## config.mk

```make
export PLATFORM = asap7
export DESIGN_NAME = aes_rk_fetch
export DESIGN_NICKNAME = d
export VERILOG_FILES = /design/src/rtl/aes_rk_fetch.sv
export SDC_FILE = /design/constraint.sdc
export NUM_CORES = 1
export LEC_CHECK = 0
export ABC_AREA = 0
export BUFFER_PORTS_ARGS = -buffer_cell BUFx4_ASAP7_75t_R
export CELL_PAD_IN_SITES_DETAIL_PLACEMENT = 2
export CELL_PAD_IN_SITES_GLOBAL_PLACEMENT = 2
export CORE_UTILIZATION = 37
export CORNER = BC
export DETAILED_ROUTE_END_ITERATION = 6
export PLACE_DENSITY = 0.87
export SYNTH_ARGS = -nofsm -noshare
export SYNTH_HDL_FRONTEND = slang
export SYNTH_SLANG_ARGS = --single-unit
```

## constraint.sdc

```tcl
# times in ps, capacitances in fF
create_clock -name clk -period 250 [get_ports clk]
set_input_delay 12.5 -clock clk [delete_from_list [all_inputs] [get_ports clk]]
set_output_delay 12.5 -clock clk [all_outputs]
set_load 1 [all_outputs]
```

## src/rtl/aes_rk_fetch.sv

```systemverilog
`default_nettype none
// ============================================================================
// Module      : aes_rk_fetch
// Description : Fetches one 128-bit AES round key from a key expander, one
//               32-bit word per cycle, and hands it to a consumer.
// Revision    : 1.0
// ============================================================================
module aes_rk_fetch #(
  parameter int unsigned NUM_ROUNDS = 10
) (
  input  logic         clk,
  input  logic         reset,
  input  logic         ke_done,
  input  logic [31:0]  ke_round_key,
  output logic [3:0]   ke_round_key_num,
  output logic [1:0]   ke_r_index,
  input  logic         req_valid,
  input  logic [3:0]   req_num,
  output logic         req_ready,
  output logic         rk_valid,
  output logic [127:0] rk_data,
  output logic [3:0]   rk_num,
  input  logic         rk_ready,
  output logic         err_range,
  output logic         abort
);

  localparam logic [3:0] c_max_num = 4'(NUM_ROUNDS);

  typedef enum logic [1:0] {
    IDLE  = 2'd0,
    FETCH = 2'd1,
    HOLD  = 2'd2
  } state_t;

  state_t         state_q, state_d;
  logic [3:0]     num_q, num_d;
  logic [1:0]     cnt_q, cnt_d;
  logic [127:0]   asm_q, asm_d;
  logic [127:0]   rk_data_q, rk_data_d;
  logic [3:0]     rk_num_q, rk_num_d;
  logic           rk_valid_q, rk_valid_d;
  logic           err_q, err_d;
  logic           abort_q, abort_d;

  logic           w_accept;
  logic [127:0]   w_asm_new;

  assign req_ready        = ke_done && ((state_q == IDLE) || ((state_q == HOLD) && rk_ready));
  assign w_accept         = req_valid && req_ready;
  assign ke_round_key_num = num_q;
  assign ke_r_index       = (state_q == FETCH) ? cnt_q : 2'd0;
  assign rk_valid         = rk_valid_q;
  assign rk_data          = rk_data_q;
  assign rk_num           = rk_num_q;
  assign err_range        = err_q;
  assign abort            = abort_q;

  // Assembly register with this cycle's expander word dropped into slot cnt.
  always_comb begin
    w_asm_new = asm_q;
    case (cnt_q)
      2'd0:    w_asm_new[127:96] = ke_round_key;
      2'd1:    w_asm_new[95:64]  = ke_round_key;
      2'd2:    w_asm_new[63:32]  = ke_round_key;
      default: w_asm_new[31:0]   = ke_round_key;
    endcase
  end

  always_comb begin
    state_d    = state_q;
    num_d      = num_q;
    cnt_d      = cnt_q;
    asm_d      = asm_q;
    rk_data_d  = rk_data_q;
    rk_num_d   = rk_num_q;
    rk_valid_d = rk_valid_q;
    err_d      = err_q;
    abort_d    = 1'b0;

    // Losing the key table outranks any handshake on the same edge.
    if (!ke_done && (state_q != IDLE)) begin
      state_d    = IDLE;
      rk_valid_d = 1'b0;
      cnt_d      = 2'd0;
      abort_d    = 1'b1;
    end else if (w_accept) begin
      rk_valid_d = 1'b0;
      if (req_num <= c_max_num) begin
        num_d   = req_num;
        cnt_d   = 2'd0;
        state_d = FETCH;
      end else begin
        err_d   = 1'b1;
        state_d = IDLE;
      end
    end else begin
      case (state_q)
        FETCH: begin
          asm_d = w_asm_new;
          cnt_d = cnt_q + 2'd1;
          if (cnt_q == 2'd3) begin
            rk_data_d  = w_asm_new;
            rk_num_d   = num_q;
            rk_valid_d = 1'b1;
            state_d    = HOLD;
          end
        end
        HOLD: begin
          if (rk_ready) begin
            rk_valid_d = 1'b0;
            state_d    = IDLE;
          end
        end
        default: ;
      endcase
    end
  end

  always_ff @(posedge clk) begin
    if (reset) begin
      state_q    <= IDLE;
      num_q      <= 4'd0;
      cnt_q      <= 2'd0;
      asm_q      <= 128'd0;
      rk_data_q  <= 128'd0;
      rk_num_q   <= 4'd0;
      rk_valid_q <= 1'b0;
      err_q      <= 1'b0;
      abort_q    <= 1'b0;
    end else begin
      state_q    <= state_d;
      num_q      <= num_d;
      cnt_q      <= cnt_d;
      asm_q      <= asm_d;
      rk_data_q  <= rk_data_d;
      rk_num_q   <= rk_num_d;
      rk_valid_q <= rk_valid_d;
      err_q      <= err_d;
      abort_q    <= abort_d;
    end
  end

endmodule
`default_nettype wire
```

==> results of run 1 <==
-- what timing repair did --
action | in CTS | in global routing
endpoints found under the hold margin | 144 | 5
hold buffers | 191 | 3
resized for setup | 0 | 0
-- cell usage after synthesis, drive strengths merged --
| cell type | count | area (um2) |
|---|---|---|
| AND5 | 3 | 0.700 |
| NAND2 | 165 | 14.4 |
| AOI211 | 2 | 0.350 |
| DFFHQN | 239 | 69.7 |
| AND4 | 3 | 0.306 |
| AND2 | 77 | 6.74 |
| OR5 | 1 | 0.117 |
| AO32 | 1 | 0.117 |
| OR3 | 3 | 0.262 |
| OR2 | 4 | 0.350 |
| OR4 | 1 | 0.102 |
| OA21 | 72 | 7.35 |
| AND3 | 3 | 0.262 |
| AO21 | 33 | 2.89 |
| INV | 153 | 6.75 |
| NOR2 | 65 | 5.74 |
| AOI21 | 64 | 7.46 |
| BUF | 81 | 8.30 |
| OA211 | 104 | 12.1 |
-- layer usage --
metal  up-vias  GRT usage, %
M1        4124             -
M2        5927          21.2
M3         430          22.3
M4         143          2.67
M5           0          2.40
M6           0             0
M7           -             0
-- flip-flops by register name, indices dropped and copies added, names as in the netlist --
name,cells
cnt_q,2
rk_valid,1
ke_round_key_num,4
rk_num,4
state_q,2
err_range,1
abort,1
rk_data,128
asm_q,96
-- per-stage QoR --
| step | cell area, um2 | total power, W | utilization, % | std cells | hold WS [ps] |
|---|---|---|---|---|---|
| finish | 183 | 0.00286 | 47.9 | 1592 | 4.20 |
| global route | 183 | 0.00292 | 47.9 | 1592 | -0.0786 |
| CTS | 183 | 0.00285 | 47.9 | 1589 | 0.115 |
| detailed placement | 162 | 0.00164 | 42.4 | 1348 | 34.2 |
| global placement | 162 | 0.00164 | 42.4 | 1348 | 34.3 |
| floorplan | 144 | 0.00159 | - | 1074 | 17.5 |
-- cell families after synthesis --
logic type             after synthesis  share of synthesized area (%)
AND/OR/NAND/NOR                    325                           20.1
flip-flops                         239                           48.4
AO/OA/AOI/OAI                      276                           21.0
buffers and inverters              234                           10.4
-- power by group through the flow --
| stage | Clock, W | Sequential (W) | Combinational, W |
|---|---|---|---|
| finish | 0.00121 | 0.00147 | 0.000178 |
| global route | 0.00127 | 0.00147 | 0.000185 |
| CTS | 0.00121 | 0.00147 | 0.000173 |
| detailed placement | 0 | 0.00151 | 0.000130 |
| global placement | 0 | 0.00151 | 0.000129 |
| floorplan | 0 | 0.00151 | 0.0000835 |
-- how the worst max path moves through the flow --
stage                          start            end  slack [ps]
after floorplan             cnt_q[0]      asm_q[49]          66
after global placement    state_q[1]      asm_q[53]          43
after detailed placement  state_q[1]      asm_q[49]          36
after CTS                 state_q[1]  ke_r_index[0]          19
after global routing      state_q[1]  ke_r_index[0]           9
final                     state_q[1]    rk_data[23]          17
-- worst max-delay path, delay by kind of cell (launching register included) --
kind	cells	cell delay (ps)
simple gates	2	55
flops	1	68
buf+inv	4	82
compound gates	1	7
-- area by class of cell --
type | instances | area, um2 | area share [%]
tap | 144 | 4.20 | 2.29
clock inverter | 1 | 0.321 | 0.175
timing repair buffer | 405 | 36.0 | 19.6
sequential | 239 | 69.7 | 38.0
multi-input combinational | 601 | 59.4 | 32.4
inverter | 153 | 6.78 | 3.70
clock buffer | 49 | 6.88 | 3.76
==> flow_summary.ini, run 1 <==
[timing]
finalHoldViolCount = 0
rsz0062_at_grt = no
fmax_mhz = 4300
setup_viol = 0
relSlewSlack_pct = 63.1
fin_crit_ps = 233
worst_slack_ps = 17.4
drv_slew = 0
post-route-period-util_pct = 93.0
fin_setup_tns_ps = 0
finClkSkew_ps = 5.72
tightest_slew_ps = 118

[clock_network]
cts_tree = built
htreeDepth = 1
cts.path.max_buffers = 3
clkTransAtPathRegs_ps = 13
cts_root_buf = BUFx4
cts_sinks = 239
clk_latency_ps = 74
cts_setup_buffers = 0
cts_made_buffers = 28

[synthesis]
syn-cell-area_um2 = 144
synth_seq_cells = 239
ys_warn_count = 1
synth_cell_type_count = 26
synth_nets = 1115
syn_avg_cell_area_um2 = 0.134
syn_inst = 1074
yosysSeqAreaShare_pct = 48.4

[power]
irDropWorstVdd_mv = 4.25
p_sw_w = 0.000631
power_frac_clock_pct = 42.4
leakage_nw = 130
comb_power_share_pct = 6.2
powerDensity_nw_per_um2 = 15600
p_int_w = 0.00222
p_seq_share_pct = 51.3
switching_share_pct = 22.1

[finish]
fillCellCount = 2407
final_common_cell = DFFHQNx1
antenna_cells = 0
drive_above_1_share_pct = 49.8
syn2layout_area_growth_pct = 27.2
nets = 1469
final_cell_mix = DFFHQNx1, BUFx2, BUFx4

[floorplan]
placementRows = 72
die_area_um2 = 472
core-area_um2 = 382
pin_count = 183
die_width_um = 21.7
dieHeight_um = 21.7
start_util_pct = 37.7

[setup_path]
critPathRequiredTime_ps = 314
endpoint_kind = register
r2r_setup_slack_ps = 17
worstPathArrival_ps = 297
worstPathCellList = AND4x2, BUFx6f, BUFx3, NAND2x1, BUFx2, AOI21x1, BUFx2
r2r.worst_path.cells = 7
worstSetupStartpointType = register
rr_endpoint = rk_data[23]
cp_max_fo = 22
crit_slowest_cell = DFFHQNx1
r2r_start = state_q[1]
critPathMaxStageDelay_ps = 68
path_class = reg -> reg
crit_top_cell = BUFx2

[global_routing]
grt_pass1_vias = 10800
grt_usage_pct = 10.1
grt_overflow = 0
grt_pass1_wl_um = 6110
grt_max_degree = 56

[hold_path]
holdPathEnd = abort
min_path_cells = 6
hp-class = in -> reg
hp-start = ke_done

[routing]
dr.pass1.iters = 4
maxUsedRoutingLayer = M5
detail_route.wl_per_cell_um = 2.52
drt-total-wl_um = 4020
vias = 10600
postRouteAntennaNets = 0
viasPerCell = 6.67
route.m4.wl_um = 234
drtIter0Drc = 203
wl_m3_um = 2070
wl_m2_um = 1550
route.detailed.drc = 0

[place]
dp_hpwl_um = 2300
dp_slack_ps = 35.7
port_buffers = 182
gp_congestion = 0.560

[flow_run]
maxCapViolCount = 0

[run_status]
outcome = finished, final reports clean
No activity file was read; power rests on OpenSTA's default activity.
==> run 2, diff against run 1 <==
--- a/config.mk
+++ b/config.mk
@@ -9,10 +9,11 @@
 export BUFFER_PORTS_ARGS = -buffer_cell BUFx4_ASAP7_75t_R
 export CELL_PAD_IN_SITES_DETAIL_PLACEMENT = 2
 export CELL_PAD_IN_SITES_GLOBAL_PLACEMENT = 2
-export CORE_UTILIZATION = 37
+export CORE_UTILIZATION = 40
 export CORNER = BC
 export DETAILED_ROUTE_END_ITERATION = 6
-export PLACE_DENSITY = 0.87
+export GPL_TIMING_DRIVEN = 0
+export PLACE_DENSITY = 0.92
 export SYNTH_ARGS = -nofsm -noshare
 export SYNTH_HDL_FRONTEND = slang
 export SYNTH_SLANG_ARGS = --single-unit
==> constraint.sdc (replaced) <==
# times in ps, capacitances in fF
create_clock -name clk -period 280 [get_ports clk]
set_input_delay 14 -clock clk [delete_from_list [all_inputs] [get_ports clk]]
set_output_delay 14 -clock clk [all_outputs]
set_load 1 [all_outputs]
==> run 2 against run 1 <==
Effect of this change:
- global-route usage rose by 2.3 points
- critical path depth rose by 2
- cell area rose by 1.4%
- sequential power fell by 11%
- die area fell by 6.8%
- sequential share of layout area fell by 0.51 points
==> flow_summary.ini, run 2 (same netlist as run 1, synthesis figures left out) <==
[clock_network]
cts_root_buf = BUFx4
cts_sinks = 239
cts_setup_buffers = 0
htreeDepth = 1
clk_latency_ps = 75
cts_made_buffers = 28
cts_tree = built
cts.path.max_buffers = 3
clkTransAtPathRegs_ps = 14

[setup_path]
path_depth = 9
worstPathArrival_ps = 293
worstPathCellList = NOR2x2, AND4x1, BUFx6f, BUFx12f, BUFx6f, NAND2x1, BUFx2, AOI21x1, BUFx2
cp_max_fo = 10
crit_slowest_cell = DFFHQNx1
cp_top_family = buffers and inverters
worst-path-buf-inv = 5
r2r.worst_path.cells = 9
path_class = reg -> reg
r2r_start = cnt_q[0]
r2r_setup_slack_ps = 51
endpoint_kind = register
critPathMaxStageDelay_ps = 57
rr_endpoint = rk_data[12]
critPathRequiredTime_ps = 344
worstSetupStartpointType = register

[finish]
seqCellArea_um2 = 69.7
final_common_cell = DFFHQNx1
multi_input_area_um2 = 59.3
antenna_cells = 0
largest_register_ffs = 128
final_cell_mix = DFFHQNx1, BUFx2, BUFx4
drive_above_1_share_pct = 50.4
nets = 1494
fillCellCount = 2349
syn2layout_area_growth_pct = 28.9

[timing]
fin_crit_ps = 229
rsz0062_at_grt = no
post-route-period-util_pct = 81.7
finClkSkew_ps = 6.12
finalHoldViolCount = 0
setup_viol = 0
fmax_mhz = 4370
drv_slew = 0
relSlewSlack_pct = 81.5
fin_setup_tns_ps = 0
worst_slack_ps = 51.3
tightest_slew_ps = 59.3

[routing]
wl_m3_um = 2440
route.detailed.drc = 0
detail_route.wl_per_cell_um = 2.82
drtIter0Drc = 211
route.m4.wl_um = 303
viasPerCell = 6.81
drt-total-wl_um = 4550
postRouteAntennaNets = 0
dr.pass1.iters = 4
wl_m2_um = 1630
vias = 11000

[place]
gp_congestion = 0.537
port_buffers = 180
dp_hpwl_um = 2690
dp_slack_ps = 75.3

[floorplan]
pin_count = 183
core-area_um2 = 352
die_width_um = 21.0
die_area_um2 = 440
placementRows = 69
dieHeight_um = 21.0
start_util_pct = 40.9

[run_status]
outcome = finished, final reports clean

[flow_run]
maxCapViolCount = 0

[global_routing]
grt_pass1_vias = 11400
grt_pass1_wl_um = 6710
grt_max_degree = 14
grt_usage_pct = 12.4
grt_overflow = 0

[power]
irDropWorstVdd_mv = 4.25
powerDensity_nw_per_um2 = 13700
leakage_nw = 134

[hold_path]
min_path_cells = 5
holdPathEnd = asm_q[59]
hp-class = in -> reg
hp-start = ke_round_key[27]
run 2: cell count changes in the layout (fill, tap and decap cells not counted), sizes merged:
cell and delta:
BUF +27, CKINVDC -1, INV +1
run 2: final cells by class:
type	instances	share of cell area, %
timing repair buffer	349	16.5
tap	138	2.17
sequential	239	37.5
buffer	81	4.47
clock buffer	51	3.67
multi-input combinational	601	31.9
inverter	153	3.64
clock inverter	1	0.0550
run 2: through the flow:
stage	utilization (%)	total power (W)	cells	hold slack [ps]	instance area, um2
final	52.7	0.00254	1613	5.95	186
after global routing	52.7	0.00259	1613	0.782	186
after CTS	52.7	0.00253	1610	0.0458	185
after detailed placement	47.3	0.00147	1392	36.3	166
after global placement	47.3	0.00147	1392	36.0	166
after floorplan	-	0.00142	1074	19.0	144
run 2: per-layer routing:
layer / global-route usage (%) / share of wire, %
M7: 0 / 0
M5: 2.97 / 4.0
M4: 2.96 / 6.7
M6: 0 / 0
M2: 24.6 / 36
M3: 28.9 / 54
run 2: worst max path at each step:
stage,slack (ps),endpoint,start
floorplan,96,asm_q[49],cnt_q[0]
detailed placement,75,asm_q[77],cnt_q[0]
global route,45,rk_data[18],cnt_q[0]
finish,51,rk_data[12],cnt_q[0]
CTS,65,rk_data[7],cnt_q[0]
global placement,78,asm_q[77],cnt_q[0]
run 2: report_power, final:
| group | switching, W | total (W) | internal, W |
|---|---|---|---|
| Combinational | 0.0000837 | 0.000167 | 0.0000834 |
| Sequential | 0.00000789 | 0.00131 | 0.00130 |
| Clock | 0.000487 | 0.00107 | 0.000580 |
| Total | 0.000578 | 0.00254 | 0.00196 |
run 2: timing repair:
action | CTS | global route
hold buffers | 166 | 3
endpoints found under the hold margin | 162 | 6
setup endpoints to repair | 0 | 0
resized for setup | 0 | 0
run 2: worst reg2reg max path, stage by stage (launching register included):
cell,delay [ps]
DFFHQNx1,57
NOR2x2,16
AND4x1,27
BUFx6f,16
BUFx12f,18
BUFx6f,32
NAND2x1,13
BUFx2,15
AOI21x1,8
BUFx2,16
==> run 3, diff against run 2 <==
--- a/config.mk
+++ b/config.mk
@@ -9,11 +9,11 @@
 export BUFFER_PORTS_ARGS = -buffer_cell BUFx4_ASAP7_75t_R
 export CELL_PAD_IN_SITES_DETAIL_PLACEMENT = 2
 export CELL_PAD_IN_SITES_GLOBAL_PLACEMENT = 2
-export CORE_UTILIZATION = 40
+export CORE_UTILIZATION = 33
 export CORNER = BC
 export DETAILED_ROUTE_END_ITERATION = 6
 export GPL_TIMING_DRIVEN = 0
-export PLACE_DENSITY = 0.92
+export PLACE_DENSITY = 0.82
 export SYNTH_ARGS = -nofsm -noshare
 export SYNTH_HDL_FRONTEND = slang
 export SYNTH_SLANG_ARGS = --single-unit
==> constraint.sdc (replaced) <==
# times in ps, capacitances in fF
create_clock -name clk -period 190 [get_ports clk]
set_input_delay 9.5 -clock clk [delete_from_list [all_inputs] [get_ports clk]]
set_output_delay 9.5 -clock clk [all_outputs]
set_load 1 [all_outputs]
==> run 3 against run 2 <==
Effect of this change:
- the flow now finishes with violations (negative setup slack)
- non-clock buffer count is 20 higher
- first-iteration DRC count is 8.5% lower
- via count is 1.7% lower
- critical path depth is 1 lower
- routed wire length is 6.9% lower
- combinational power is 61% higher
==> flow_summary.ini, run 3 (same netlist as run 1, synthesis figures left out) <==
[routing]
route.detailed.drc = 0
vias = 10800
viasPerCell = 6.56
postRouteAntennaNets = 0
drtIter0Drc = 193
dr.pass1.iters = 4
detail_route.wl_per_cell_um = 2.57
drt-total-wl_um = 4240

[finish]
final_common_cell = DFFHQNx1
largest_register_ffs = 128
syn2layout_area_growth_pct = 33.3
fillCellCount = 2697
post-route-util_pct = 44.3
drive_above_1_share_pct = 51.4
nets = 1515
antenna_cells = 0
final_cell_mix = DFFHQNx1, BUFx2, BUFx4

[setup_path]
path_class = reg -> reg
worstPathCellList = BUFx6f, INVx5, BUFx3, OR5x1, BUFx6f, BUFx6f, NAND2x1, OA211x2
endpoint_kind = register
critPathRequiredTime_ps = 254
worstPathArrival_ps = 265
worstSetupStartpointType = register
cp_top_family = buffers and inverters
cp_max_fo = 9
critPathMaxStageDelay_ps = 42
worst-path-buf-inv = 5
crit_slowest_cell = DFFHQNx1
crit_top_cell = BUFx6f

[place]
port_buffers = 180
gp_congestion = 0.542
dp_slack_ps = -14.4
dp_hpwl_um = 2740

[global_routing]
grt_use_m2_pct = 20.2
top_usage_layer = M3
grt_max_degree = 20
grt_overflow = 0
grt_use_m3_pct = 20.8
grt_pass1_wl_um = 6260
grt_pass1_vias = 10900
m4_usage_pct = 2.57
grt_usage_pct = 9.47

[hold_path]
hp-class = in -> reg

[floorplan]
die_area_um2 = 524
die_width_um = 22.9
core-area_um2 = 433
pin_count = 183
dieHeight_um = 22.9
start_util_pct = 33.2
placementRows = 77

[clock_network]
cts_root_buf = BUFx4
cts_tree = built
clkTransAtPathRegs_ps = 14
clk_latency_ps = 76
htreeDepth = 1
cts.path.max_buffers = 3
cts_made_buffers = 29
cts_sinks = 239

[timing]
relSlewSlack_pct = 83.6
fin_crit_ps = 201
rsz0062_at_grt = yes
finClkSkew_ps = 6.45
fmax_mhz = 4980
finalHoldViolCount = 0
setup_viol = 170
post-route-period-util_pct = 106
worst_slack_ps = -11.0
drv_slew = 0
fin_setup_tns_ps = -799
tightest_slew_ps = 52.4

[flow_run]
maxCapViolCount = 0

[power]
powerDensity_nw_per_um2 = 19900
irDropWorstVdd_mv = 6.19
leakage_nw = 143

[run_status]
violations = negative setup slack
outcome = finished with violations
## run 3: cell count changes in the layout (fill, tap and decap cells not counted), sizes merged
| cell | delta |
|---|---|
| INV | -1 |
| BUF | +19 |
## run 3: metrics by stage
step	hold WS, ps	total power (W)	std cells	instance area [um2]
floorplan	14.5	0.00210	1074	144
global placement	35.7	0.00217	1408	167
detailed placement	36.0	0.00217	1408	167
CTS	0.642	0.00383	1631	187
global route	1.11	0.00391	1647	192
finish	6.31	0.00382	1647	192
## run 3: what timing repair did
item / 4_1_cts / 5_1_grt
hold buffers: 165 / 1
cloned: 0 / 13
endpoints found under the hold margin: 162 / 2
pin swaps: 3 / 8
setup endpoints to repair: 191 / 216
setup buffers: 10 / 3
resized for setup: 21 / 79
## run 3: final timing paths
kind	to	from	slack (ps)	cells after the start
setup / recovery	asm_q[45]	state_q[1]	-11	8
hold / removal	state_q[1]	rk_ready	6	7
hold reg to reg	rk_data[32]	rk_data[32]	36	1
setup reg to reg	asm_q[45]	state_q[1]	-11	8
## run 3: layer usage
layer | up-vias | wire length (um) | share of wire [%]
M1 | 4215 | - | -
M2 | 5983 | 1680 | 40
M3 | 460 | 2150 | 51
M4 | 140 | 285 | 6.7
M5 | 0 | 130 | 3.1
M6 | 0 | 0 | 0
M7 | - | 0 | 0
## run 3: where the power goes
| part | leakage [nW] | internal, W | switching (W) | total, W |
|---|---|---|---|---|
| clock network | 5.96 | 0.000923 | 0.000696 | 0.00162 |
| registers | 39.5 | 0.00192 | 0.0000108 | 0.00193 |
| logic | 97.6 | 0.000141 | 0.000128 | 0.000269 |
## run 3: layout make-up
type | count | area [um2] | area share [%]
Buffer | 79 | 9.89 | 5.15
Clock buffer | 50 | 7.17 | 3.73
Inverter | 153 | 6.79 | 3.54
Multi-Input combinational cell | 601 | 59.7 | 31.1
Sequential cell | 239 | 69.7 | 36.3
Tap cell | 154 | 4.49 | 2.34
Timing Repair Buffer | 371 | 34.4 | 17.9
## run 3: tightest hold or removal path: cells and delay by family
kind            cells  cell delay (ps)
buf+inv             4               53
compound gates      2               19
simple gates        1               11
